`src/rtl/account_manager_if.sv`:
```
// Account manager bus: groups the card/password/transaction inputs and the
// balance/status outputs of account_manager.
//   master : drives card_in, card_number, psw_valid, password_input, op_done,
//            updated_balance, cfg_we, cfg_addr, cfg_psw, cfg_bal;
//            observes balance, session_active and the four status pulses.
//   slave  : the account_manager side (directions reversed).
interface account_manager_if #(
  parameter int unsigned CARD_W = 3,
  parameter int unsigned PSW_W  = 16,
  parameter int unsigned BAL_W  = 20
);
  logic              card_in;
  logic [CARD_W-1:0] card_number;
  logic              psw_valid;
  logic [PSW_W-1:0]  password_input;
  logic              op_done;
  logic [BAL_W-1:0]  updated_balance;
  logic              cfg_we;
  logic [CARD_W-1:0] cfg_addr;
  logic [PSW_W-1:0]  cfg_psw;
  logic [BAL_W-1:0]  cfg_bal;

  logic [BAL_W-1:0]  balance;
  logic              session_active;
  logic              auth_ok;
  logic              wrong_psw;
  logic              card_locked;
  logic              invalid_card;

  modport master (
    output card_in, card_number, psw_valid, password_input, op_done, updated_balance,
           cfg_we, cfg_addr, cfg_psw, cfg_bal,
    input  balance, session_active, auth_ok, wrong_psw, card_locked, invalid_card
  );

  modport slave (
    input  card_in, card_number, psw_valid, password_input, op_done, updated_balance,
           cfg_we, cfg_addr, cfg_psw, cfg_bal,
    output balance, session_active, auth_ok, wrong_psw, card_locked, invalid_card
  );
endinterface

```
`src/rtl/account_manager.sv`:
```
// Account manager: small ATM-style account database with card session FSM.
// Holds per-account password, balance, wrong-try counter and lock flag.
// A card session authenticates by password, then lets the host commit new
// balances until the card is removed. Too many wrong passwords lock the account.
// Ports:
//   clk    : rising-edge clock
//   rst    : asynchronous active-low reset (clears FSM, outputs and database)
//   io_bus : account_manager_if.slave (inputs, balance/session/status outputs)
// All outputs are registered; status pulses last one cycle and are exclusive.
module account_manager #(
  parameter int unsigned CARD_W    = 3,
  parameter int unsigned PSW_W     = 16,
  parameter int unsigned BAL_W     = 20,
  parameter int unsigned USERS     = 8,
  parameter int unsigned MAX_TRIES = 3
) (
  input logic               clk,
  input logic               rst,
  account_manager_if.slave  io_bus
);

  localparam int unsigned TryW = $clog2(MAX_TRIES + 1);

  localparam logic [1:0] StIdle   = 2'd0;
  localparam logic [1:0] StAuth   = 2'd1;
  localparam logic [1:0] StActive = 2'd2;
  localparam logic [1:0] StEject  = 2'd3;

  // Database
  logic [PSW_W-1:0]  r_psw   [USERS];
  logic [BAL_W-1:0]  r_bal   [USERS];
  logic [TryW-1:0]   r_tries [USERS];
  logic              r_lock  [USERS];

  // Session state and registered outputs
  logic [1:0]        r_state;
  logic [CARD_W-1:0] r_idx;
  logic [BAL_W-1:0]  r_balance;
  logic              r_session;
  logic              r_auth_ok;
  logic              r_wrong_psw;
  logic              r_card_locked;
  logic              r_invalid_card;

  // Next-state values
  logic [1:0]        w_state;
  logic [CARD_W-1:0] w_idx;
  logic [BAL_W-1:0]  w_balance;
  logic              w_auth_ok;
  logic              w_wrong_psw;
  logic              w_card_locked;
  logic              w_invalid_card;

  // Database write controls
  logic              w_cfg_wr;
  logic              w_commit;
  logic              w_tries_we;
  logic [TryW-1:0]   w_tries_val;
  logic              w_lock_set;

  // Lookups
  logic              w_card_ok;
  logic              w_cfg_ok;
  logic              w_card_lock;
  logic [PSW_W-1:0]  w_sel_psw;
  logic [BAL_W-1:0]  w_sel_bal;
  logic [TryW-1:0]   w_sel_tries;
  logic [TryW-1:0]   w_tries_inc;

  assign w_card_ok = 32'(io_bus.card_number) < USERS;
  assign w_cfg_ok  = 32'(io_bus.cfg_addr) < USERS;

  // Lookups are written as mux loops so an out-of-range index never addresses
  // an array entry; range checks above gate their use.
  always_comb begin
    w_card_lock = 1'b0;
    w_sel_psw   = '0;
    w_sel_bal   = '0;
    w_sel_tries = '0;
    for (int unsigned i = 0; i < USERS; i++) begin
      if (CARD_W'(i) == io_bus.card_number) w_card_lock = r_lock[i];
      if (CARD_W'(i) == r_idx) begin
        w_sel_psw   = r_psw[i];
        w_sel_bal   = r_bal[i];
        w_sel_tries = r_tries[i];
      end
    end
  end

  // A live counter is always below MAX_TRIES, so the increment cannot wrap.
  assign w_tries_inc = w_sel_tries + TryW'(1);

  always_comb begin
    w_state        = r_state;
    w_idx          = r_idx;
    w_balance      = r_balance;
    w_auth_ok      = 1'b0;
    w_wrong_psw    = 1'b0;
    w_card_locked  = 1'b0;
    w_invalid_card = 1'b0;
    w_cfg_wr       = 1'b0;
    w_commit       = 1'b0;
    w_tries_we     = 1'b0;
    w_tries_val    = '0;
    w_lock_set     = 1'b0;

    unique case (r_state)
      StIdle: begin
        if (io_bus.card_in) begin
          if (!w_card_ok) begin
            w_invalid_card = 1'b1;
            w_state        = StEject;
          end else if (w_card_lock) begin
            w_card_locked = 1'b1;
            w_state       = StEject;
          end else begin
            w_idx   = io_bus.card_number;
            w_state = StAuth;
          end
        end else if (io_bus.cfg_we && w_cfg_ok) begin
          w_cfg_wr = 1'b1;
        end
      end

      StAuth: begin
        // Card removal wins over a password strobe in the same cycle.
        if (!io_bus.card_in) begin
          w_state = StIdle;
        end else if (io_bus.psw_valid) begin
          w_tries_we = 1'b1;
          if (io_bus.password_input == w_sel_psw) begin
            w_auth_ok   = 1'b1;
            w_balance   = w_sel_bal;
            w_tries_val = '0;
            w_state     = StActive;
          end else begin
            w_tries_val = w_tries_inc;
            if (w_tries_inc == TryW'(MAX_TRIES)) begin
              // Final strike reports only the lockout to keep pulses exclusive.
              w_lock_set    = 1'b1;
              w_card_locked = 1'b1;
              w_state       = StEject;
            end else begin
              w_wrong_psw = 1'b1;
            end
          end
        end
      end

      StActive: begin
        if (io_bus.op_done) begin
          w_commit  = 1'b1;
          w_balance = io_bus.updated_balance;
        end
        if (!io_bus.card_in) begin
          w_balance = '0;
          w_state   = StIdle;
        end
      end

      StEject: begin
        if (!io_bus.card_in) w_state = StIdle;
      end

      default: w_state = StIdle;
    endcase
  end

  always_ff @(posedge clk or negedge rst) begin
    if (!rst) begin
      r_state        <= StIdle;
      r_idx          <= '0;
      r_balance      <= '0;
      r_session      <= 1'b0;
      r_auth_ok      <= 1'b0;
      r_wrong_psw    <= 1'b0;
      r_card_locked  <= 1'b0;
      r_invalid_card <= 1'b0;
    end else begin
      r_state        <= w_state;
      r_idx          <= w_idx;
      r_balance      <= w_balance;
      r_session      <= (w_state == StActive);
      r_auth_ok      <= w_auth_ok;
      r_wrong_psw    <= w_wrong_psw;
      r_card_locked  <= w_card_locked;
      r_invalid_card <= w_invalid_card;
    end
  end

  always_ff @(posedge clk or negedge rst) begin
    if (!rst) begin
      for (int unsigned i = 0; i < USERS; i++) begin
        r_psw[i]   <= '0;
        r_bal[i]   <= '0;
        r_tries[i] <= '0;
        r_lock[i]  <= 1'b0;
      end
    end else begin
      for (int unsigned i = 0; i < USERS; i++) begin
        if (w_cfg_wr && (CARD_W'(i) == io_bus.cfg_addr)) begin
          r_psw[i]   <= io_bus.cfg_psw;
          r_bal[i]   <= io_bus.cfg_bal;
          r_tries[i] <= '0;
          r_lock[i]  <= 1'b0;
        end else if (CARD_W'(i) == r_idx) begin
          if (w_commit)   r_bal[i]   <= io_bus.updated_balance;
          if (w_tries_we) r_tries[i] <= w_tries_val;
          if (w_lock_set) r_lock[i]  <= 1'b1;
        end
      end
    end
  end

  assign io_bus.balance        = r_balance;
  assign io_bus.session_active = r_session;
  assign io_bus.auth_ok        = r_auth_ok;
  assign io_bus.wrong_psw      = r_wrong_psw;
  assign io_bus.card_locked    = r_card_locked;
  assign io_bus.invalid_card   = r_invalid_card;

endmodule

```
`src/flat_wrapper.sv`:
```
// flat-port wrapper written by rule: the top's interface ports become plain ports
module account_manager_flat 
#(
  parameter int unsigned CARD_W    = 3,
  parameter int unsigned PSW_W     = 16,
  parameter int unsigned BAL_W     = 20,
  parameter int unsigned USERS     = 8,
  parameter int unsigned MAX_TRIES = 3
)
  (clk, rst, io_bus_card_in, io_bus_card_number, io_bus_psw_valid, io_bus_password_input, io_bus_op_done, io_bus_updated_balance, io_bus_cfg_we, io_bus_cfg_addr, io_bus_cfg_psw, io_bus_cfg_bal, io_bus_balance, io_bus_session_active, io_bus_auth_ok, io_bus_wrong_psw, io_bus_card_locked, io_bus_invalid_card);
  account_manager_if #(.CARD_W(CARD_W), .PSW_W(PSW_W), .BAL_W(BAL_W)) io_bus_i ();
  input logic clk;
  input logic rst;
  input wire logic [$bits(io_bus_i.card_in)-1:0] io_bus_card_in;
  input wire logic [$bits(io_bus_i.card_number)-1:0] io_bus_card_number;
  input wire logic [$bits(io_bus_i.psw_valid)-1:0] io_bus_psw_valid;
  input wire logic [$bits(io_bus_i.password_input)-1:0] io_bus_password_input;
  input wire logic [$bits(io_bus_i.op_done)-1:0] io_bus_op_done;
  input wire logic [$bits(io_bus_i.updated_balance)-1:0] io_bus_updated_balance;
  input wire logic [$bits(io_bus_i.cfg_we)-1:0] io_bus_cfg_we;
  input wire logic [$bits(io_bus_i.cfg_addr)-1:0] io_bus_cfg_addr;
  input wire logic [$bits(io_bus_i.cfg_psw)-1:0] io_bus_cfg_psw;
  input wire logic [$bits(io_bus_i.cfg_bal)-1:0] io_bus_cfg_bal;
  output wire logic [$bits(io_bus_i.balance)-1:0] io_bus_balance;
  output wire logic [$bits(io_bus_i.session_active)-1:0] io_bus_session_active;
  output wire logic [$bits(io_bus_i.auth_ok)-1:0] io_bus_auth_ok;
  output wire logic [$bits(io_bus_i.wrong_psw)-1:0] io_bus_wrong_psw;
  output wire logic [$bits(io_bus_i.card_locked)-1:0] io_bus_card_locked;
  output wire logic [$bits(io_bus_i.invalid_card)-1:0] io_bus_invalid_card;
  assign io_bus_i.card_in = io_bus_card_in;
  assign io_bus_i.card_number = io_bus_card_number;
  assign io_bus_i.psw_valid = io_bus_psw_valid;
  assign io_bus_i.password_input = io_bus_password_input;
  assign io_bus_i.op_done = io_bus_op_done;
  assign io_bus_i.updated_balance = io_bus_updated_balance;
  assign io_bus_i.cfg_we = io_bus_cfg_we;
  assign io_bus_i.cfg_addr = io_bus_cfg_addr;
  assign io_bus_i.cfg_psw = io_bus_cfg_psw;
  assign io_bus_i.cfg_bal = io_bus_cfg_bal;
  assign io_bus_balance = io_bus_i.balance;
  assign io_bus_session_active = io_bus_i.session_active;
  assign io_bus_auth_ok = io_bus_i.auth_ok;
  assign io_bus_wrong_psw = io_bus_i.wrong_psw;
  assign io_bus_card_locked = io_bus_i.card_locked;
  assign io_bus_invalid_card = io_bus_i.invalid_card;
  account_manager #(.CARD_W(CARD_W), .PSW_W(PSW_W), .BAL_W(BAL_W), .USERS(USERS), .MAX_TRIES(MAX_TRIES)) u_core (.clk(clk), .rst(rst), .io_bus(io_bus_i));
endmodule
```
`config.mk`:
```
export PLATFORM = asap7
export DESIGN_NAME = account_manager_flat
export DESIGN_NICKNAME = d
export VERILOG_FILES = /design/src/rtl/account_manager_if.sv /design/src/rtl/account_manager.sv /design/src/flat_wrapper.sv
export SDC_FILE = /design/constraint.sdc
export NUM_CORES = 1
export LEC_CHECK = 0
export ABC_AREA = 1
export BUFFER_PORTS_ARGS = -buffer_cell BUFx2_ASAP7_75t_R
export CORE_MARGIN = 3
export CORE_UTILIZATION = 25
export CORNER = TC
export DETAILED_ROUTE_END_ITERATION = 6
export GPL_TIMING_DRIVEN = 0
export PLACE_DENSITY_LB_ADDON = 0.15
export REMOVE_ABC_BUFFERS = 1
export SLEW_MARGIN = 20
export SYNTH_ARGS = -nofsm -noshare
export SYNTH_HDL_FRONTEND = slang
export SYNTH_SLANG_ARGS = --single-unit
export TNS_END_PERCENT = 30
```
`constraint.sdc`:
```
# times in ps, capacitances in fF
create_clock -name clk -period 1110 [get_ports clk]
set_clock_uncertainty 5 [all_clocks]
set_input_delay 55.5 -clock clk [delete_from_list [all_inputs] [get_ports clk]]
set_output_delay 55.5 -clock clk [all_outputs]
set_load 1 [all_outputs]
```
==> results.json, run 1 <==
{
  "result_of_the_run": "finished, final reports clean",
  "grt_pass1_wl_um": 13200,
  "globalplace.congestion": 0.548,
  "power.ir.vdd_worst_v": 0.00143,
  "final_common_cell": "INVx1_ASAP7_75t_R",
  "clock_transition_at_the_registers_of_the_reported_paths_ps": 20,
  "global_route.usage.total_pct": 6.68,
  "drt_pass1_iterations": 4,
  "hold_ws_ps": 3.99,
  "timing.critical_path.from": "u_core.r_idx[1]",
  "wl_um": 9330,
  "synth.top_cells.by_area": "DFFASRHQNx1_ASAP7_75t_R, AO221x1_ASAP7_75t_R, NOR2x1_ASAP7_75t_R",
  "timing.final.setup_violations": 0,
  "vias": 21900,
  "synthDistinctLibCells": 36,
  "cell_internal_pwr_w": 0.00116,
  "p_sw_w": 0.000766,
  "numCtsBuffers": 22,
  "layout_worst_path_cycle_share_pct": 74.8,
  "numClockSinks": 341,
  "worstPathRequired_ps": 1180,
  "cp-start-kind": "flip-flop",
  "grt_max_degree": 77,
  "globalRoutem4Util_pct": 1.52,
  "ys_warn_count": 1,
  "drt_drc_violations_left": 0,
  "die_x_um": 40.4,
  "cts_resized": 0,
  "pwr-share-seq_pct": 36.5,
  "drive_gt1_share_pct": 20.2,
  "postSynthRegisterBits": 341,
  "die_height_um": 40.4,
  "worst-slew-pin-transition_ps": 242,
  "grt_remaining_overflow": 0,
  "average_via_count_per_standard_cell": 7.31,
  "combPwrFrac_pct": 47.4,
  "drt-wirelength-per-cell_um": 3.12,
  "drt-initial-drc-count": 692,
  "final_critical_path_required_period_ps": 830,
  "critPathMaxFanout": 16,
  "clk-insertion-delay-late_ps": 97,
  "vias_in_the_first_global_route": 19388,
  "type_of_destination_of_the_critical_path": "flip-flop",
  "finalNetCount": 2748,
  "timing.final.max_slew_violations": 0,
  "r2r-start": "u_core.r_idx[1]",
  "power.switching_fraction_pct": 39.7,
  "insertedDiodeCount": 0,
  "initial_utilization_pct": 25.3,
  "cts_tree": "done",
  "grt_use_m3_pct": 13.7,
  "synth.cell_area_sq_um": 296,
  "netlist.top_cell.by_area": "DFFASRHQNx1_ASAP7_75t_R",
  "postRouteAntennaNets": 0,
  "rsz0062_at_grt": "false",
  "synth_top_flop_cell": "DFFASRHQNx1_ASAP7_75t_R",
  "synth-async-reset-ratio_pct": 100,
  "slew_headroom_pct": 24.5,
  "max_clock_freq_ghz": 1.21,
  "final_critical_path_setup_slack_ps": 280,
  "powerDensity_nw_per_um2": 5530,
  "final_hold_violations": 0,
  "synth_top_area_share_pct": 43.7,
  "num_io_pins": 109,
  "layout-area-overhead-vs-synth_pct": 18.1,
  "p_leak_nw": 250,
  "ctsHtreeMaxLevel": 1,
  "port_buffers": 107,
  "placementRows": 126,
  "post-dp-hpwl_um": 6650,
  "deepest_clock_path_buffer_count": 3,
  "worst-endpoint-arrival_ps": 900,
  "grt.busiest_layer": "M2",
  "layout_common_cells": "INVx1_ASAP7_75t_R, DFFASRHQNx1_ASAP7_75t_R, TIEHIx1_ASAP7_75t_R",
  "worst-setup-path-type": "flip-flop to flip-flop",
  "floorplan.die_area_sq_um": 1630,
  "synth_sequential_area_ratio_pct": 43.7,
  "dpl_worst_slack_ps": 278,
  "hold_class": "primary input to flip-flop",
  "cts.root.buffer_cell": "BUFx8_ASAP7_75t_R",
  "core_area_sq_um": 1170,
  "synthCells": 2162,
  "clock_network_power_share_pct": 16.1,
  "worst_hold_startpoint": "io_bus_cfg_psw[3]",
  "grt_m2_usage_pct": 15.6,
  "timing.max_cap.violations": 0,
  "avgSynthCellArea_sq_um": 0.137,
  "design_power_total_w": 0.00193
}
==> flip-flops by register name (all words and copies together) (netlist names), 2 cells and up <==
register / flops
u_core.r_psw: 128
u_core.r_lock: 8
u_core.r_bal: 160
u_core.r_idx: 3
u_core.r_state: 2
u_core.r_tries: 16
u_core.io_bus.balance: 20
==> power by group through the flow <==
stage	combinational, W	clock, W	sequential [W]
2_1_floorplan	0.000686	0	0.000716
3_3_place_gp	0.000832	0	0.000739
3_5_place_dp	0.000910	0	0.000713
4_1_cts	0.000921	0.000317	0.000705
5_1_grt	0.000967	0.000327	0.000715
6_report	0.000915	0.000311	0.000704
==> kinds of logic after synthesis <==
kind of cell,after synthesis,synth area share (%)
DFF,341,43.7
other,2,0.0296
AOI/OAI and AO/OA,506,20.3
buffers and inverters,508,9.23
xor gates and xnor gates,4,0.217
and+or+nand+nor,801,26.5
==> path summary, 6_finish.rpt <==
check / to / slack (ps) / depth (start not counted)
max: u_core.io_bus.balance[1] / 280 / 18
min in group asynchronous: u_core.r_tries[0] / 7 / 4
min: u_core.r_psw[3] / 4 / 3
min reg2reg: u_core.r_lock[7] / 53 / 1
max in group asynchronous: u_core.r_psw[0] / 945 / 6
max reg2reg: u_core.io_bus.balance[1] / 280 / 18
==> critical path, cell delays in order (launching register included) <==
cell and delay [ps]:
DFFASRHQNx1_ASAP7_75t_R 110, NOR2x2_ASAP7_75t_R 83, BUFx12_ASAP7_75t_R 56, BUFx16f_ASAP7_75t_R 31
NAND2x1_ASAP7_75t_R 87, INVx1_ASAP7_75t_R 125, AOI21x1_ASAP7_75t_R 35, NAND2x1_ASAP7_75t_R 16
OAI21x1_ASAP7_75t_R 16, NAND2x1_ASAP7_75t_R 12, NAND2x1_ASAP7_75t_R 15, NOR2x1_ASAP7_75t_R 16
NAND2x2_ASAP7_75t_R 23, NOR2x1_ASAP7_75t_R 28, AOI21x1_ASAP7_75t_R 30, BUFx6f_ASAP7_75t_R 34
BUFx6f_ASAP7_75t_R 27, NAND2x1_ASAP7_75t_R 13, NAND2x1_ASAP7_75t_R 11
==> metal layers <==
layer / routed length (um) / vias up / part of all wire, %
M7: 0 / - / 0
M6: 0 / 0 / 0
M5: 314 / 0 / 3.4
M4: 761 / 149 / 8.2
M3: 4520 / 1242 / 48
M2: 3740 / 12744 / 40
M1: - / 7765 / -
==> cell usage after synthesis (all sizes together) (2+ instances only) <==
cell type	n
INV	364
NAND3	89
NOR3	13
AOI211	3
DFFASRHQN	341
OR3	19
AND2	177
NAND2	210
OAI21	50
OR5	2
OAI22	14
AND4	3
AO221	165
AOI21	31
AO21	171
OA221	4
BUF	144
XOR2	3
AND5	5
OA21	14
AO32	34
AND3	16
AOI22	10
NOR2	267
OA211	9
==> per-stage QoR <==
stage | utilization, % | TNS (ps) | area (sq um) | instances
final | 29.9 | 0 | 349 | 2996
after global routing | 29.9 | 0 | 349 | 2996
after CTS | 29.9 | 0 | 349 | 2995
after detailed placement | 28.6 | 0 | 335 | 2890
after global placement | 27.1 | -98277 | 316 | 2781
after floorplan | - | -861 | 299 | 2358
==> layout make-up <==
| class | instances | area, sq um |
|---|---|---|
| Clock buffer | 35 | 9.01 |
| Clock inverter | 5 | 0.379 |
| Fill cell | 5394 | 819 |
| Inverter | 364 | 16.0 |
| Multi-Input combinational cell | 1311 | 139 |
| Sequential cell | 341 | 129 |
| Tap cell | 316 | 9.21 |
| Tie cell | 342 | 15.0 |
| Timing Repair Buffer | 282 | 31.2 |
==> timing repair <==
item	in CTS	in global routing
hold buffers	65	1
endpoints found under the hold margin	342	1
setup buffers	0	0
Power figures use the tool's default switching activity.
==> inputs of run 2 (changes only) <==
--- a/config.mk
+++ b/config.mk
@@ -5,7 +5,7 @@
 export SDC_FILE = /design/constraint.sdc
 export NUM_CORES = 1
 export LEC_CHECK = 0
-export ABC_AREA = 1
+export ABC_AREA = 0
 export BUFFER_PORTS_ARGS = -buffer_cell BUFx2_ASAP7_75t_R
 export CORE_MARGIN = 3
 export CORE_UTILIZATION = 25
==> constraint.sdc (replaced) <==
# times in ps, capacitances in fF
create_clock -name clk -period 670 [get_ports clk]
set_clock_uncertainty 5 [all_clocks]
set_input_delay 33.5 -clock clk [delete_from_list [all_inputs] [get_ports clk]]
set_output_delay 33.5 -clock clk [all_outputs]
set_load 1 [all_outputs]
==> run 2 against run 1 <==
Compared with the run above: setup slack got worse by 270 ps; count of clock-buffer cells in the layout is 4 lower; highest routed layer unchanged; sequential share of layout area grew 3.3 points.
==> results.json, run 2 <==
{
  "critPathMaxFanout": 24,
  "initial_utilization_pct": 25.3,
  "synth_common_cells": "DFFASRHQNx1_ASAP7_75t_R, NOR2x1_ASAP7_75t_R, AO221x1_ASAP7_75t_R",
  "worst-endpoint-arrival_ps": 735,
  "synthCells": 1677,
  "p_sw_w": 0.00116,
  "reg2reg_to": "u_core.r_bal[32]",
  "die_x_um": 38.4,
  "r2r-start": "u_core.r_idx[0]",
  "fin_cells": 2588,
  "slowest_delay_ps": 115,
  "worst-setup-path-type": "flip-flop to flip-flop",
  "worstPathRequired_ps": 749,
  "numCtsBuffers": 21,
  "layout_common_cells": "DFFASRHQNx1_ASAP7_75t_R, TIEHIx1_ASAP7_75t_R, BUFx2_ASAP7_75t_R",
  "fillCellCount": 4675,
  "timing.critical_path.slowest_stage_cell": "AND3x1_ASAP7_75t_R",
  "hold_ws_ps": 3.84,
  "drt-wirelength-per-cell_um": 3.50,
  "timing.max_cap.violations": 0,
  "floorplan.die_area_sq_um": 1480,
  "final_hold_violations": 0,
  "powerDensity_nw_per_um2": 9860,
  "pwr-share-seq_pct": 39.2,
  "synth_compound_area_share_pct": 25.3,
  "clk-insertion-delay-late_ps": 96,
  "vias_in_the_first_global_route": 18129,
  "slew_headroom_pct": 26.4,
  "average_via_count_per_standard_cell": 7.94,
  "grt_max_degree": 78,
  "avgSynthCellArea_sq_um": 0.157,
  "layout-area-overhead-vs-synth_pct": 21.8,
  "cts.root.buffer_cell": "BUFx8_ASAP7_75t_R",
  "yosys.area_share.adder_pct": 0,
  "synth_comb_area_leader": "compound AO/OA/AOI/OAI gates",
  "drt_pass1_iterations": 4,
  "drt-initial-drc-count": 738,
  "max_clock_freq_ghz": 1.52,
  "global_route.usage.total_pct": 7.03,
  "synth-async-reset-ratio_pct": 100,
  "netlist.top_cell.by_area": "DFFASRHQNx1_ASAP7_75t_R",
  "hold_class": "primary input to flip-flop",
  "combPwrFrac_pct": 45.6,
  "critical-path-top-delay-family": "simple AND/OR/NAND/NOR gates",
  "timing.final.setup_violations": 0,
  "num_io_pins": 109,
  "drt_drc_violations_left": 0,
  "power.switching_fraction_pct": 36.9,
  "timing.final.max_slew_violations": 0,
  "worst-slew-pin-transition_ps": 236,
  "synth.cell_area_sq_um": 263,
  "critical_path.endpoint": "u_core.r_bal[32]",
  "rsz0062_at_grt": "false",
  "insertedDiodeCount": 0,
  "cp-start-kind": "flip-flop",
  "core_area_sq_um": 1040,
  "drive_gt1_share_pct": 25.9,
  "result_of_the_run": "finished, final reports clean",
  "design_power_total_w": 0.00316,
  "layout_worst_path_cycle_share_pct": 97.9,
  "wl_um": 9050,
  "number_of_flip_flops_under_the_largest_register_name": 160,
  "synth_sequential_area_ratio_pct": 49.2,
  "synth_simple_gate_area_share_pct": 18.1,
  "power.ir.vdd_worst_v": 0.00385,
  "type_of_destination_of_the_critical_path": "flip-flop",
  "max_flop_register": "u_core.r_bal",
  "ctsHtreeMaxLevel": 1,
  "worst_reg2reg_path_length_in_cells": 13,
  "cell_internal_pwr_w": 0.00199,
  "synth.top_cells.by_area": "DFFASRHQNx1_ASAP7_75t_R, AO221x1_ASAP7_75t_R, NOR2x1_ASAP7_75t_R",
  "timing.critical_path.from": "u_core.r_idx[0]",
  "final_critical_path_required_period_ps": 656,
  "synthDistinctLibCells": 43,
  "synth_top_flop_cell": "DFFASRHQNx1_ASAP7_75t_R",
  "deepest_clock_path_buffer_count": 3,
  "vias": 20538,
  "finalNetCount": 2360,
  "clock_transition_at_the_registers_of_the_reported_paths_ps": 18,
  "ys_warn_count": 1,
  "numClockSinks": 341,
  "post-dp-hpwl_um": 6100,
  "clock_network_power_share_pct": 15.2,
  "p_leak_nw": 218,
  "postRouteAntennaNets": 0,
  "synth.most_common_cell": "DFFASRHQNx1_ASAP7_75t_R",
  "worst-path-stages": 13,
  "r2r_setup_slack_ps": 14,
  "grt_remaining_overflow": 0,
  "port_buffers": 107,
  "placementRows": 119,
  "cp_common_cell": "BUFx6f_ASAP7_75t_R",
  "die_height_um": 38.4,
  "post-place-cells": 2367,
  "cts_tree": "done",
  "postSynthRegisterBits": 341,
  "crit_buf_inv": 8,
  "grt_pass1_wl_um": 12700,
  "globalplace.congestion": 0.548,
  "synth_top_area_share_pct": 49.2,
  "timing.critical_path.cells": "BUFx6f, BUFx6f, INVx2, OR3x1, BUFx6f, BUFx6f, BUFx6f, INVx1, AND3x1, OR2x4, NOR2x1, AO221x1, BUFx2",
  "synth-xor-area-share_pct": 1.05
}
[run 2: cell types whose count changed after synthesis, sizes merged, moves of 29 or more]
cell | before | now
OR4 | 0 | 38
INV | 364 | 104
AOI22 | 10 | 40
AND2 | 177 | 81
OAI22 | 14 | 98
OAI21 | 50 | 2
AOI21 | 31 | 2
NAND2 | 210 | 69
NAND3 | 89 | 0
[run 2: through the flow]
step / setup WS, ps / TNS [ps] / area (sq um) / util, %
after floorplan: -99.3 / -4158 / 266 / -
after global placement: -440 / -58318 / 282 / 27.1
after detailed placement: -1.08 / -1.84 / 298 / 28.6
after CTS: 7.29 / 0 / 320 / 30.7
after global routing: 5.57 / 0 / 320 / 30.8
final: 14.0 / 0 / 320 / 30.8
[run 2: worst min path at each step]
stage / to / slack [ps] / cells after the start / start
2_1_floorplan: u_core.io_bus.auth_ok / 7 / 0 / rst
3_3_place_gp: u_core.r_tries[7] / 51 / 1 / u_core.r_tries[7]
3_5_place_dp: u_core.r_bal[60] / 30 / 1 / rst
4_1_cts: u_core.r_bal[64] / 0.006 / 4 / io_bus_cfg_bal[4]
5_1_grt: u_core.r_bal[155] / 0.4 / 4 / io_bus_cfg_bal[15]
6_report: u_core.r_psw[120] / 4 / 4 / io_bus_cfg_psw[8]
[run 2: routing by layer]
metal  up-vias  GRT usage, %  routed length [um]
M1        6887             -                   -
M2       12187          16.7                3560
M3        1352          14.3                4380
M4         112          2.00                 878
M5           0          1.12                 230
M6           0             0                   0
M7           -             0                   0
[run 2: logic make-up (layout without fill, tap and decap cells)]
kind of cell,Yosys count,after routing
AOI/OAI and AO/OA,530,530
xor gates and xnor gates,17,17
buffers and inverters,257,530
DFF,341,341
other,2,342
and+or+nand+nor,530,530
[run 2: worst min-delay path, stage by stage]
cell,delay (ps)
BUFx2_ASAP7_75t_R,15
BUFx2_ASAP7_75t_R,18
BUFx2_ASAP7_75t_R,26
AO21x1_ASAP7_75t_R,24
[run 2: area by class of cell]
type	count	area [sq um]	area share, %
tie	342	15.0	4.67
clock inverter	6	0.758	0.237
timing repair buffer	389	37.1	11.6
clock buffer	31	7.89	2.46
multi-input combinational	1077	117	36.5
tap	298	8.69	2.71
sequential	341	129	40.4
inverter	104	4.61	1.44
[run 2: what timing repair did]
action | 4_1_cts | 5_1_grt
hold buffers | 184 | 0
setup buffers | 0 | 0
gates cloned | 0 | 0
resized for setup | 1 | 3
setup endpoints to repair | 20 | 29
endpoints found under the hold margin | 465 | 0
[run 2: power by group through the flow]
stage	Clock [W]	Sequential, W	Combinational (W)
floorplan	0	0.00126	0.00102
global placement	0	0.00131	0.00127
detailed placement	0	0.00125	0.00138
CTS	0.000486	0.00124	0.00144
global route	0.000504	0.00125	0.00151
finish	0.000480	0.00124	0.00144
==> inputs of run 3 (changes only) <==
--- a/config.mk
+++ b/config.mk
@@ -13,6 +13,7 @@
 export DETAILED_ROUTE_END_ITERATION = 6
 export GPL_TIMING_DRIVEN = 0
 export PLACE_DENSITY_LB_ADDON = 0.15
+export RECOVER_POWER = 50
 export REMOVE_ABC_BUFFERS = 1
 export SLEW_MARGIN = 20
 export SYNTH_ARGS = -nofsm -noshare
==> run 3 against run 2 <==
Compared with the run above: critical endpoint unchanged; critical path depth is the same; combinational power about the same; setup slack better by 4.3 ps; maximum frequency up 0.65%; final cell count did not move; via count is 0.44% lower; total power shrank 0.12%; the flow now finishes with violations (max-slew violations); worst hold slack got worse by 0.31 ps; clock power is essentially flat; flip-flop and latch count did not move; global-route usage is the same.
==> results.json, run 3 (synthesis results as in run 2) <==
{
  "result_of_the_run": "complete, but fails checks",
  "violated_checks": "max-slew violations",
  "slowest_delay_ps": 113,
  "route.layer.m2.wl_um": 3490,
  "timing.critical_path.cells": "BUFx6f, BUFx6f, INVx2, OR3x1, BUFx6f, BUFx6f, BUFx6f, INVx1, AND3x1, OR2x4, NOR2x1, AO221x1, BUFx2",
  "vias": 20448,
  "timing.max_cap.violations": 0,
  "cts.root.buffer_cell": "BUFx8_ASAP7_75t_R",
  "die_x_um": 38.4,
  "max_flop_register": "u_core.r_bal",
  "finalNetCount": 2360,
  "drive_gt1_share_pct": 25.9,
  "placementRows": 119,
  "number_of_flip_flops_under_the_largest_register_name": 160,
  "type_of_destination_of_the_critical_path": "flip-flop",
  "timing.final.setup_violations": 0,
  "worst-endpoint-arrival_ps": 731,
  "fillCellCount": 4688,
  "postRouteAntennaNets": 0,
  "m4WireLength_um": 952,
  "p_leak_nw": 214,
  "drt_drc_violations_left": 0,
  "global_route.usage.total_pct": 7.03,
  "num_io_pins": 109,
  "vias_in_the_first_global_route": 18129,
  "average_via_count_per_standard_cell": 7.90,
  "m3_wirelength_um": 4380,
  "worst-setup-path-type": "flip-flop to flip-flop",
  "cp_common_cell": "BUFx6f_ASAP7_75t_R",
  "routed.top_layer": "M5",
  "grt_max_degree": 78,
  "globalplace.congestion": 0.548,
  "cts_tree": "done",
  "deepest_clock_path_buffer_count": 3,
  "clk-insertion-delay-late_ps": 96,
  "drt_pass1_iterations": 5,
  "grt_remaining_overflow": 0,
  "post-dp-hpwl_um": 6100,
  "numClockSinks": 341,
  "ctsHtreeMaxLevel": 1,
  "hold_class": "primary input to asynchronous set/reset pin",
  "grt_pass1_wl_um": 12700,
  "port_buffers": 107,
  "worst-slew-pin-transition_ps": 420,
  "worstPathRequired_ps": 749,
  "placed_cell_area_sq_um": 298,
  "layout_common_cells": "DFFASRHQNx1_ASAP7_75t_R, TIEHIx1_ASAP7_75t_R, BUFx2_ASAP7_75t_R",
  "timing.final.max_slew_violations": 247,
  "timing.critical_path.slowest_stage_cell": "AND3x1_ASAP7_75t_R",
  "drt-wirelength-per-cell_um": 3.50,
  "drt-initial-drc-count": 753,
  "floorplan.die_area_sq_um": 1480,
  "max_clock_freq_ghz": 1.53,
  "worst_reg2reg_path_length_in_cells": 13,
  "power.ir.vdd_worst_v": 0.00383,
  "wl_um": 9050,
  "layout-area-overhead-vs-synth_pct": 21.0,
  "final_standard_cell_area_without_fillers_sq_um": 318,
  "numCtsBuffers": 21,
  "clock_transition_at_the_registers_of_the_reported_paths_ps": 17,
  "insertedDiodeCount": 0,
  "slew_headroom_pct": -31.1,
  "die_height_um": 38.4,
  "rsz0062_at_grt": "false",
  "core_area_sq_um": 1040,
  "final_hold_violations": 0,
  "critPathMaxFanout": 24,
  "powerDensity_nw_per_um2": 9910,
  "finalSetupTns_ps": 0,
  "initial_utilization_pct": 25.3,
  "layout_worst_path_cycle_share_pct": 97.3,
  "cp-start-kind": "flip-flop",
  "final_critical_path_required_period_ps": 652
}
run 3: final cells by class:
class                   count  area (sq um)  area share [%]
tie cells                 342          15.0            4.70
well taps                 298          8.69            2.73
multi-input cells        1077           117            36.8
inverters                 104          4.61            1.45
flip-flops and latches    341           129            40.7
clock buffers              31          7.89            2.48
repair buffers            389          34.9            11.0
clock inverters             6         0.758           0.238
run 3: through the flow:
| step | worst slack [ps] | instances | hold slack, ps | util (%) | total power, W |
|---|---|---|---|---|---|
| CTS | 7.29 | 2588 | 0.00559 | 30.7 | 0.00317 |
| finish | 18.2 | 2588 | 3.53 | 30.5 | 0.00315 |
| global route | 5.57 | 2588 | 0.449 | 30.5 | 0.00327 |
| detailed placement | -1.08 | 2367 | 30.2 | 28.6 | 0.00263 |
| floorplan | -99.3 | 1864 | 7.34 | - | 0.00228 |
| global placement | -440 | 2269 | 51.1 | 27.1 | 0.00258 |
run 3: timing repair:
action,CTS,global route
setup buffers,0,0
endpoints found under the hold margin,465,0
endpoints found under the setup margin,20,29
hold buffers,184,0
gates resized for setup,1,3
run 3: final timing paths:
path                                    start                  to  slack [ps]
max reg2reg                   u_core.r_idx[0]    u_core.r_bal[32]          18
min                                       rst    u_core.r_bal[80]           4
min reg2reg                u_core.r_tries[15]  u_core.r_tries[15]          51
min in group clk            io_bus_cfg_psw[8]   u_core.r_psw[120]           4
max in group asynchronous                 rst    u_core.r_psw[84]         135
max                           u_core.r_idx[0]    u_core.r_bal[32]          18
run 3: layer usage:
layer  vias to the layer above  global-route usage (%)
M3                        1439                    14.3
M6                           0                       0
M2                       12021                    16.7
M1                        6887                       -
M5                           0                    1.12
M4                         101                    2.00
M7                           -                       0
run 3: power breakdown:
part | switching, W | internal (W) | leakage [nW] | total (W)
Combinational | 0.000699 | 0.000734 | 141 | 0.00143
Clock | 0.000230 | 0.000250 | 12.8 | 0.000480
Sequential | 0.000234 | 0.00101 | 60.7 | 0.00124
run 3: worst max-delay path: cells and delay by family (launching register included):
kind | cells | cell delay [ps]
simple gates | 4 | 295
buf+inv | 8 | 213
flops | 1 | 61
compound gates | 1 | 33
